`config.mk`:
```
export PLATFORM = ihp-sg13g2
export DESIGN_NAME = mem_access_unit
export DESIGN_NICKNAME = d
export VERILOG_FILES = /design/src/rtl/mem_access_unit_pkg.sv /design/src/rtl/lsu_lane_format.sv /design/src/rtl/mem_access_unit.sv
export SDC_FILE = /design/constraint.sdc
export NUM_CORES = 1
export LEC_CHECK = 0
export BUFFER_PORTS_ARGS = -buffer_cell sg13g2_buf_4
export CORE_UTILIZATION = 49
export DETAILED_ROUTE_END_ITERATION = 16
export HOLD_SLACK_MARGIN = 0.06
export PLACE_DENSITY = 0.88
export SYNTH_ARGS = -nofsm -noshare
export SYNTH_HDL_FRONTEND = slang
export SYNTH_SLANG_ARGS = --single-unit
```
`constraint.sdc`:
```
create_clock -name clk -period 3.7 [get_ports clk]
set_input_delay 1.11 -clock clk [delete_from_list [all_inputs] [get_ports clk]]
set_output_delay 1.11 -clock clk [all_outputs]
set_load 0.01 [all_outputs]
```
`src/rtl/mem_access_unit_pkg.sv`:
```
// Shared types and constants for the memory-stage load/store unit.
package mem_access_unit_pkg;

    typedef enum logic [1:0] {
        StIdle = 2'd0,
        StReq  = 2'd1,
        StWait = 2'd2
    } mem_state_t;

    typedef logic [3:0] byte_en_t;

    localparam logic [2:0] F3_LB  = 3'b000;
    localparam logic [2:0] F3_LH  = 3'b001;
    localparam logic [2:0] F3_LW  = 3'b010;
    localparam logic [2:0] F3_LBU = 3'b100;
    localparam logic [2:0] F3_LHU = 3'b101;
    localparam logic [2:0] F3_SB  = 3'b000;
    localparam logic [2:0] F3_SH  = 3'b001;
    localparam logic [2:0] F3_SW  = 3'b010;

    // True when funct3 is a legal size for this access and the address suits that size.
    // Store encodings share values with LB/LH/LW, so only the load names appear here.
    function automatic logic accessOk(input logic isLoad, input logic [2:0] f3,
                                      input logic [1:0] byteOff);
        logic ok;
        case (f3)
            F3_LB:   ok = 1'b1;
            F3_LH:   ok = !byteOff[0];
            F3_LW:   ok = (byteOff == 2'b00);
            F3_LBU:  ok = isLoad;
            F3_LHU:  ok = isLoad && !byteOff[0];
            default: ok = 1'b0;
        endcase
        return ok;
    endfunction

endpackage

```
`src/rtl/lsu_lane_format.sv`:
```
// Byte-lane steering for stores and extract/extend for loads (purely combinational).
module lsu_lane_format
    import mem_access_unit_pkg::*;
#(
    parameter int unsigned XLEN = 32
) (
    input  logic [2:0]      funct3,
    input  logic            isStore,
    input  logic [1:0]      byteOff,
    input  logic [XLEN-1:0] storeData,
    input  logic [XLEN-1:0] rdata,
    output logic [XLEN-1:0] wdata,
    output byte_en_t        byteEn,
    output logic [XLEN-1:0] loadData
);

    logic [XLEN-1:0] shifted;

    // Store: replicate narrow data to every lane, enable only the addressed lanes.
    always_comb begin
        wdata  = storeData;
        byteEn = 4'b1111;
        if (isStore) begin
            case (funct3[1:0])
                2'b00: begin
                    wdata  = {4{storeData[7:0]}};
                    byteEn = 4'b0001 << byteOff;
                end
                2'b01: begin
                    wdata  = {2{storeData[15:0]}};
                    byteEn = 4'b0011 << byteOff;
                end
                default: begin
                    wdata  = storeData;
                    byteEn = 4'b1111;
                end
            endcase
        end
    end

    // Load: bring the addressed byte/halfword down to bit 0, then extend.
    always_comb begin
        shifted = rdata >> {byteOff, 3'b000};
        case (funct3)
            F3_LB:   loadData = {{24{shifted[7]}}, shifted[7:0]};
            F3_LH:   loadData = {{16{shifted[15]}}, shifted[15:0]};
            F3_LBU:  loadData = {24'd0, shifted[7:0]};
            F3_LHU:  loadData = {16'd0, shifted[15:0]};
            default: loadData = shifted;
        endcase
    end

endmodule

```
`src/rtl/mem_access_unit.sv`:
```
// Memory-stage load/store unit: drives the data-memory req/gnt/rvalid bus, stalls the
// pipeline while an access is outstanding, and registers formatted load data for W.
module mem_access_unit
    import mem_access_unit_pkg::*;
#(
    parameter int unsigned XLEN     = 32,
    parameter int unsigned MAX_WAIT = 15
) (
    input  logic            clk,
    input  logic            reset,
    input  logic            MemReadM,
    input  logic            MemWriteM,
    input  logic [2:0]      Funct3M,
    input  logic [XLEN-1:0] ALUResultM,
    input  logic [XLEN-1:0] WriteDataM,
    output logic            StallMem,
    output logic [XLEN-1:0] ReadDataW,
    output logic            MisalignW,
    output logic            BusErrW,
    output logic            dmem_req,
    output logic            dmem_we,
    output logic [XLEN-1:0] dmem_addr,
    output logic [XLEN-1:0] dmem_wdata,
    output byte_en_t        dmem_be,
    input  logic            dmem_gnt,
    input  logic            dmem_rvalid,
    input  logic [XLEN-1:0] dmem_rdata
);

    localparam int unsigned CntW = $clog2(MAX_WAIT + 1);

    mem_state_t      stateQ, stateD;
    logic [CntW-1:0] waitCntQ, waitCntD;
    logic            dropPendingQ, dropPendingD;

    logic            access;
    logic            aligned;
    logic            doAccess;
    logic            cntLast;
    logic            timeout;
    logic            complete;
    logic [XLEN-1:0] loadData;

    assign access   = MemReadM | MemWriteM;
    assign aligned  = accessOk(MemReadM, Funct3M, ALUResultM[1:0]);
    assign doAccess = access && aligned;
    assign cntLast  = (waitCntQ == CntW'(MAX_WAIT - 1));

    // Bus fields come straight from the M stage, which StallMem holds frozen.
    assign dmem_we   = MemWriteM;
    assign dmem_addr = {ALUResultM[XLEN-1:2], 2'b00};

    lsu_lane_format #(
        .XLEN(XLEN)
    ) u_lane_format (
        .funct3   (Funct3M),
        .isStore  (MemWriteM),
        .byteOff  (ALUResultM[1:0]),
        .storeData(WriteDataM),
        .rdata    (dmem_rdata),
        .wdata    (dmem_wdata),
        .byteEn   (dmem_be),
        .loadData (loadData)
    );

    // Next-state, request, stall and timeout decode.
    always_comb begin
        stateD       = stateQ;
        waitCntD     = '0;
        dropPendingD = dropPendingQ;
        dmem_req     = 1'b0;
        StallMem     = 1'b0;
        timeout      = 1'b0;
        complete     = 1'b0;
        case (stateQ)
            StIdle: begin
                // A response owed to an abandoned access is swallowed here.
                if (dropPendingQ && dmem_rvalid) begin
                    dropPendingD = 1'b0;
                end
                if (doAccess) begin
                    StallMem = 1'b1;
                    if (!dropPendingQ) begin
                        dmem_req = 1'b1;
                        stateD   = dmem_gnt ? StWait : StReq;
                    end
                end
            end
            StReq: begin
                dmem_req = 1'b1;
                StallMem = doAccess;
                waitCntD = waitCntQ + 1'b1;
                if (cntLast) begin
                    timeout      = 1'b1;
                    StallMem     = 1'b0;
                    stateD       = StIdle;
                    waitCntD     = '0;
                    // Granted in the final cycle: its response will still arrive.
                    dropPendingD = dmem_gnt;
                end else if (dmem_gnt) begin
                    stateD = StWait;
                end
            end
            StWait: begin
                StallMem = doAccess;
                waitCntD = waitCntQ + 1'b1;
                if (dmem_rvalid) begin
                    complete = 1'b1;
                    StallMem = 1'b0;
                    stateD   = StIdle;
                    waitCntD = '0;
                end else if (cntLast) begin
                    timeout      = 1'b1;
                    StallMem     = 1'b0;
                    stateD       = StIdle;
                    waitCntD     = '0;
                    dropPendingD = 1'b1;
                end
            end
            default: begin
                stateD = StIdle;
            end
        endcase
    end

    // FSM, timeout counter and drop flag registers.
    always_ff @(posedge clk) begin
        if (reset) begin
            stateQ       <= StIdle;
            waitCntQ     <= '0;
            dropPendingQ <= 1'b0;
        end else begin
            stateQ       <= stateD;
            waitCntQ     <= waitCntD;
            dropPendingQ <= dropPendingD;
        end
    end

    // W-stage results advance only when the pipeline advances.
    always_ff @(posedge clk) begin
        if (reset) begin
            ReadDataW <= '0;
            MisalignW <= 1'b0;
            BusErrW   <= 1'b0;
        end else if (!StallMem) begin
            ReadDataW <= (complete && MemReadM) ? loadData : '0;
            MisalignW <= access && !aligned;
            BusErrW   <= timeout;
        end
    end

endmodule

```
=== Yosys cells after proc, flatten, opt, wreduce, memory -nomap -nowiden ===
Cells that the tools add are included.

* Flip-flop bits (word level): 41
* Input bits: 105
* Output and inout bits: 105
* Logic and storage cells: 76

* Add/subtract/negate cells: 1
* Equal/unequal tests: 16
* Shifts and indexed selects: 3
* Mux-type cells: 35
* Bitwise logic cells: 1
* Reduce and logical (&&, ||, !) cells: 14

{| class="wikitable"
|+ Operators with widths
! operator !! count
|-
| case mux 32 bit (4 select lines) || 1
|-
| two-way mux 32 bit || 2
|-
| case mux 32 bit (2 select lines) || 1
|-
| >> shifter 32 x 5 -> 32 bit || 1
|-
| case mux 4 bit (2 select lines) || 2
|-
| two-way mux 2 bit || 7
|-
| two-way mux 1 bit || 13
|-
| two-way mux 4 bit || 3
|-
| != test 2 bit (second input constant) || 6
|-
| == test 3 bit (second input constant) || 2
|-
| logical NOT 2 bit || 3
|-
| != test 3 bit (second input constant) || 2
|-
| case mux 1 bit (3 select lines) || 2
|-
| case mux 2 bit (3 select lines) || 1
|-
| logical AND 1 bit || 5
|-
| case mux 1 bit (5 select lines) || 1
|-
| AND reduction 5 bit || 1
|-
| adder 4 x 1 -> 4 bit (second input constant) || 1
|-
| == test 2 x 1 -> 1 bit (second input constant) || 2
|-
| == test 4 bit (second input constant) || 1
|-
| case mux 1 bit (2 select lines) || 2
|-
| AND reduction 4 bit || 1
|-
| left shift 1 x 2 -> 4 bit (first input constant) || 1
|-
| left shift 2 x 2 -> 4 bit (first input constant) || 1
|-
| other kinds (7) || 8
|}

=== Logic depth before layout (Yosys ltp) ===
Gate-level depths: netlist (run 1).

* Depth in word-level cells: 7
* Gate-level depth with buffers: 8

=== Cells and area by module ===
A second synthesis (run 1) with hierarchy kept.

* Cells, all modules: 471
* Area total of the unflattened synthesis: 6,366.6 sq um

{| class="wikitable"
|+ Modules (own cells, without submodules)
! module !! times used !! cells each !! area each (sq um) !! sequential area each (sq um)
|-
| mem_access_unit || 1 || 287 || 4,356.3 || 2,008.5
|-
| lsu_lane_format || 1 || 184 || 2,010.3 || 0.0
|}

=== Worst setup path after synthesis (run 1) ===
Ideal clock, no wire load.

* Path type: input to output
* Start: in Funct3M[0]
* End: out StallMem
* Data arrival time: 1,808 ps
* Path slack: 782 ps
* Cell stages on the path: 5
* Path through: buf_4 nor4_2 nand2b_1 a221oi_1 buf_2

* Word-level cells in the longest chain between the ends: 6

{| class="wikitable"
|+ RTL lines
! element !! RTL line !! text
|-
| start, declared || mem_access_unit.sv:13 || <nowiki>input logic [2:0] Funct3M,</nowiki>
|-
| == test 3 bit, or another cell as far along || mem_access_unit_pkg.sv:26 || <nowiki>case (f3)</nowiki>
|-
| case mux 1 bit (5 select lines) * || mem_access_unit_pkg.sv:26 ||
|-
| logical AND 1 bit * || mem_access_unit.sv:46 || <nowiki>assign doAccess = access && aligned;</nowiki>
|-
| two-way mux 1 bit || mem_access_unit.sv:93, mem_access_unit.sv:112 ||
|-
| two-way mux 1 bit || mem_access_unit.sv:107 || <nowiki>if (dmem_rvalid) begin</nowiki>
|-
| case mux 1 bit (3 select lines) * || mem_access_unit.sv:75 || <nowiki>case (stateQ)</nowiki>
|-
| end, declared || mem_access_unit.sv:16 || <nowiki>output logic StallMem,</nowiki>
|}

Every way passes the cells marked *; elsewhere a longest branch is shown, timed or not.

=== Worst setup path after layout (run 1) ===
* Start: in Funct3M[0]
* End: out dmem_wdata[13]

* Word-level cells in the longest chain between the ends: 3

{| class="wikitable"
|+ RTL lines
! element !! RTL line !! text
|-
| == test 2 x 1 -> 1 bit or logical NOT 2 bit (tied branches) || lsu_lane_format.sv:24 || <nowiki>case (funct3[1:0])</nowiki>
|-
| case mux 32 bit (2 select lines) * || lsu_lane_format.sv:24 ||
|-
| two-way mux 32 bit * || lsu_lane_format.sv:23 || <nowiki>if (isStore) begin</nowiki>
|-
| end, declared || mem_access_unit.sv:23 || <nowiki>output logic [XLEN-1:0] dmem_wdata,</nowiki>
|}

Marks and branches as above.

==> metrics.yaml, run 1 <==
clkLatencyLatePin_ns: 0.24
wire_per_inst_um: 27.3
clk_pin_slew_ns: 0.04
layout_common_cells: "buf_4 (156), o21ai_1 (52), a21oi_1 (46)"
crit_path_end_kind: "output pin"
power_mw: 1.01
worst_slew_pin_slew_ns: 0.542
multi_input_area_sq_um: 2610
postCtsSetupBuffers: 0
ir_drop_mv: 2.06
routed-wl-metal3_mm: 6.21
grt_max_degree: 9
slowest_delay_ns: 0.29
die-area_sq_um: 19400
vias: 3136
fmax_mhz: 319
drv_slew: 0
hpwl_mm: 12.9
seq_area_sq_um: 2010
drive_gt1_frac: 0.293
final_nets: 652
dr_wl_metal4_um: 637
antenna_found_initial: 0
worstSetupPathType: "in -> out"
start_util: 0.503
cts_root_buffer: "buf_4"
drtAntennaViolNets: 0
grt_pass1_vias: 3138
pre_cts_slack_ns: 0.581
critPathMostFrequentCell: "buf_4"
min_path_type: "reg -> reg"
syn_to_final_growth_pct: 42.6
layout_min_cycle_time_ns: 3.13
tns_ns: 0
rsz0062_at_grt: "no"
drv_fanout: 0
final_common_cell: "buf_4"
finalSetupViolCount: 0
ys_ff_latch: 41
cts_tree: "done"
overflow: 0
final-instance-count-excl-fill: 552
power_density_nw_per_um2: 133
worstPathCellList: "buf_4 -> buf_1 -> nor2_2 -> nand2_1 -> mux2_1 -> buf_4"
startpoint_type: "input port"
vias_per_cell: 5.68
rows: 27
n_tap_cell: 0
placed_area_sq_um: 7420
gp_congestion: 0.544
ios: 210
cap_violations: 0
core_area_sq_um: 10600
grtUsageTotal: 0.106
synth-seq-area-share: 0.378
max_slew_margin: 0.784
diodes: 0
clk_path_buf_depth: 2
grt_pass1_wl_mm: 22.7
fin_ws_ns: 0.569
crit_fanout: 8
yosys.area.top_type: "dfrbpq_1"
yosysTopAreaCellShare: 0.378
dr.pass1.iters: 4
holdWs_ns: 0.307
synth_cells: 386
synthTopCellsByArea: "dfrbpq_1 (38%), mux2_1 (11%), o21ai_1 (8.9%), a21oi_1 (7.8%), buf_1 (7.2%)"
htreeDepth: 3
synthFlopType: "dfrbpq_1"
finClkSkew_ns: 0.00653
portBuffers: 147
hold_buffers: 0
cts_sinks: 41
cts_resized: 0
utilization: 0.717
cp.arrival_ns: 2.02
syn_area_sq_um: 5320
p_leak_nw: 244
fin_crit_sh: 0.846
yosys_warnings: 1
cpMaxStageDelayCell: "nand2_1"
hold_viol: 0
cts_buffers: 9
die-height_um: 139
die_w_um: 139
dp.cells: 536
ys_types: 29
drt-initial-drc-count: 300
wl_metal2_mm: 8.21
fin_area_sq_um: 7580
wl_mm: 15.1
status: "complete, no violations"
avgSynthCellArea_sq_um: 13.8
fillCellCount: 522
crit_required_ns: 2.59
drc: 0
[worst max-delay path: cells and delay by family]
family	cells	cell delay, ns
AND/OR/NAND/NOR	2	0.39
buffers and inverters	3	0.30
multiplexers	1	0.22
[layout make-up]
| cell class | count | share of cell area |
|---|---|---|
| clock buffers | 9 | 0.0172 |
| clock inverters | 7 | 0.00502 |
| flip-flops and latches | 41 | 0.265 |
| inverters | 31 | 0.0222 |
| tie cells | 43 | 0.0411 |
| multi-input cells | 249 | 0.344 |
| repair buffers | 172 | 0.305 |
[power breakdown]
| part | internal (mW) | total (mW) | switching (mW) |
|---|---|---|---|
| clock | 0.0950 | 0.204 | 0.109 |
| combinational | 0.105 | 0.195 | 0.0902 |
| sequential | 0.603 | 0.606 | 0.00294 |
[synthesized netlist by cell type, types with 3 or more instances]
| cell type | number |
|---|---|
| nand2_1 | 22 |
| nor4_2 | 3 |
| nand2b_1 | 5 |
| buf_4 | 5 |
| buf_1 | 53 |
| and2_1 | 19 |
| a21oi_1 | 46 |
| mux2_1 | 33 |
| nor3_1 | 3 |
| nand3_1 | 3 |
| inv_1 | 31 |
| dfrbpq_1 | 41 |
| nor2b_1 | 4 |
| o21ai_1 | 52 |
| a22oi_1 | 19 |
| nor2_1 | 28 |
| buf_2 | 4 |
[routing by layer]
layer   track usage  up-vias  part of all wire
Metal4      0.00145        0             0.042
Metal3        0.154      107              0.41
Metal2        0.284     1438              0.55
Metal1            -     1591                 -
Metal5            0        -                 0
[logic make-up (layout without fill, tap and decap cells)]
group                  Yosys count  count (layout)  share of synthesized area
AND/OR/NAND/NOR                 94              94                      0.154
other                            2              43                    0.00273
AO/OA/AOI/OAI                  119             119                      0.211
multiplexers                    34              34                      0.120
XOR/XNOR                         2               2                    0.00546
flip-flops                      41              41                      0.378
buffers and inverters           94             219                      0.129
[worst paths after layout]
path                 startpoint              to  slack [ns]  cells past startpoint
setup / recovery     Funct3M[0]  dmem_wdata[13]        0.57                      6
hold / removal    ReadDataW[28]   ReadDataW[28]        0.31                      2
setup reg to reg      stateQ[1]   ReadDataW[30]        2.06                      8
hold reg to reg   ReadDataW[28]   ReadDataW[28]        0.31                      2
[registers in the layout, summed over array words and instances, names as in the netlist]
signal / cells
waitCntQ: 4
dropPendingQ: 1
MisalignW: 1
ReadDataW: 32
BusErrW: 1
stateQ: 2
Power figures use the tool's default switching activity.
==> inputs of run 2 (changes only) <==
--- a/config.mk
+++ b/config.mk
@@ -6,10 +6,10 @@
 export NUM_CORES = 1
 export LEC_CHECK = 0
 export BUFFER_PORTS_ARGS = -buffer_cell sg13g2_buf_4
-export CORE_UTILIZATION = 49
+export CORE_UTILIZATION = 41
 export DETAILED_ROUTE_END_ITERATION = 16
 export HOLD_SLACK_MARGIN = 0.06
-export PLACE_DENSITY = 0.88
+export PLACE_DENSITY = 0.78
 export SYNTH_ARGS = -nofsm -noshare
 export SYNTH_HDL_FRONTEND = slang
 export SYNTH_SLANG_ARGS = --single-unit
==> constraint.sdc (replaced) <==
create_clock -name clk -period 2.7 [get_ports clk]
set_input_delay 0.81 -clock clk [delete_from_list [all_inputs] [get_ports clk]]
set_output_delay 0.81 -clock clk [all_outputs]
set_load 0.01 [all_outputs]
==> metrics.yaml, run 2 (synthesis gave the netlist of run 1 again) <==
hpwl_mm: 13.2  # was 12.9 mm
wire_per_inst_um: 27.8  # was 27.3 um
slowest_delay_ns: 0.33  # was 0.29 ns
crit_fanout: 8  # unchanged
n_tap_cell: 0  # unchanged
crit_path_end_kind: "output pin"  # unchanged
cp_top_family: "buffers and inverters"  # was simple AND/OR/NAND/NOR gates
largest_reg_flops: 32  # unchanged
drtAntennaViolNets: 0  # unchanged
status: "complete, no violations"  # unchanged
start_util: 0.428  # was 0.503
cts_tree: "done"  # unchanged
p_leak_nw: 358  # was 244 nW
worst_slew_pin_slew_ns: 0.518  # was 0.542 ns
cp_num_buf_inv: 3  # unchanged
die_w_um: 149  # was 139 um
cts_sinks: 41  # unchanged
ios: 210  # unchanged
final-instance-count-excl-fill: 553  # was 552
syn_to_final_growth_pct: 43.1  # was 42.6%
critPathMostFrequentCell: "buf_4"  # unchanged
ir_drop_mv: 2.19  # was 2.06 mV
path_depth: 6  # unchanged
grt_max_degree: 9  # unchanged
drv_slew: 0  # unchanged
vias: 3093  # was 3136
power_density_nw_per_um2: 182  # was 133 nW/um^2
regToRegSetupSlack_ns: 1.22  # was 2.06 ns
grt_pass1_wl_mm: 22.3  # was 22.7 mm
placed_area_sq_um: 7440  # was 7420 sq um
worstReg2RegEnd: "ReadDataW[21]"  # was ReadDataW[30]
grt_pass1_vias: 3126  # was 3138
postCtsSetupBuffers: 0  # unchanged
cts_buffers: 9  # unchanged
die-area_sq_um: 22200  # was 19400 sq um
dr.pass1.iters: 4  # unchanged
finalSetupViolCount: 0  # unchanged
startpoint_type: "input port"  # unchanged
cts_root_buffer: "buf_4"  # unchanged
cpMaxStageDelayCell: "nor2b_1"  # was nand2_1
worstSetupPathType: "in -> out"  # unchanged
worstPathCellList: "buf_4 -> nor2b_1 -> buf_2 -> nor2_1 -> a21oi_1 -> buf_4"  # was buf_4 -> buf_1 -> nor2_2 -> nand2_1 -> mux2_1 -> buf_4
htreeDepth: 3  # unchanged
portBuffers: 147  # unchanged
drv_fanout: 0  # unchanged
endpoint: "dmem_wdata[30]"  # was dmem_wdata[13]
rows: 29  # was 27
rr_worst_depth: 5  # was 8
fillCellCount: 660  # was 522
clkLatencyLatePin_ns: 0.24  # about the same
drc: 0  # unchanged
die-height_um: 149  # was 139 um
fin_crit_sh: 0.931
rsz0062_at_grt: "no"  # unchanged
drive_gt1_frac: 0.298  # was 0.293
cp.arrival_ns: 1.70  # was 2.02 ns
power_mw: 1.39  # was 1.01 mW
clk_pin_slew_ns: 0.04  # about the same
finClkSkew_ns: 0.00484  # was 0.00653 ns
cap_violations: 0  # unchanged
fin_area_sq_um: 7610  # was 7580 sq um
overflow: 0  # unchanged
cts_resized: 0  # unchanged
crit_required_ns: 1.89  # was 2.59 ns
max_slew_margin: 0.793  # was 0.784
regMostFlops: "ReadDataW"  # unchanged
final_common_cell: "buf_4"  # unchanged
wl_mm: 15.4  # was 15.1 mm
drt-initial-drc-count: 217  # was 300
layout_common_cells: "buf_4 (156), o21ai_1 (52), a21oi_1 (46)"  # unchanged
core_area_sq_um: 12400  # was 10600 sq um
layout_min_cycle_time_ns: 2.51
clk_path_buf_depth: 2  # unchanged
hold_buffers: 0  # unchanged
largest_registers: "ReadDataW (32), waitCntQ (4), stateQ (2)"  # unchanged
hold_viol: 0  # unchanged
antenna_found_initial: 0  # unchanged
grtUsageTotal: 0.0921  # was 0.106
multi_input_area_sq_um: 2610  # unchanged
dp.cells: 537  # was 536
fmax_mhz: 398
diodes: 0  # unchanged
seq_area_sq_um: 2010  # unchanged
vias_per_cell: 5.59  # was 5.68
critPathLaunch: "MemWriteM"  # was Funct3M[0]
tns_ns: 0  # unchanged
final_nets: 653  # was 652
r2r_start: "stateQ[1]"  # unchanged
utilization: 0.613  # was 0.717
gp_congestion: 0.518  # was 0.544
min_path_type: "reg -> reg"  # unchanged
run 2: changes by cell type in the layout (fill, tap and decap cells not counted):
| cell | change |
|---|---|
| buf_1 | -2 |
| buf_2 | +2 |
| buf_8 | +1 |
run 2: worst min-delay path by stage:
stage | cells past startpoint | start | slack [ns] | end
after floorplan | 1 | waitCntQ[0] | 0.27 | waitCntQ[0]
after global placement | 1 | waitCntQ[0] | 0.29 | waitCntQ[0]
after detailed placement | 2 | MisalignW | 0.29 | MisalignW
after CTS | 1 | waitCntQ[0] | 0.31 | waitCntQ[0]
after global routing | 2 | ReadDataW[10] | 0.33 | ReadDataW[10]
final | 1 | waitCntQ[0] | 0.31 | waitCntQ[0]
run 2: report_power, final:
group	total [mW]	internal, mW	switching [mW]
registers	0.830	0.826	0.00398
clock network	0.286	0.130	0.155
logic	0.271	0.146	0.125
total	1.39	1.10	0.284
run 2: cell type report:
class | count | area share
Clock buffer | 9 | 0.0172
Clock inverter | 7 | 0.00501
Inverter | 31 | 0.0222
Multi-Input combinational cell | 249 | 0.343
Sequential cell | 41 | 0.264
Tie cell | 43 | 0.0410
Timing Repair Buffer | 173 | 0.308
run 2: layer usage:
layer / up-vias / routed length [um] / GRT usage
Metal3: 91 / 6080 / 0.132
Metal4: 0 / 597 / 0.00415
Metal2: 1410 / 8700 / 0.246
Metal5: - / 0 / 0
Metal1: 1592 / - / -
run 2: stage by stage:
stage | setup slack, ns | hold slack (ns)
detailed placement | 0.182 | 0.290
global route | 0.0869 | 0.327
floorplan | 0.382 | 0.269
finish | 0.186 | 0.307
global placement | 0.251 | 0.288
CTS | 0.182 | 0.308
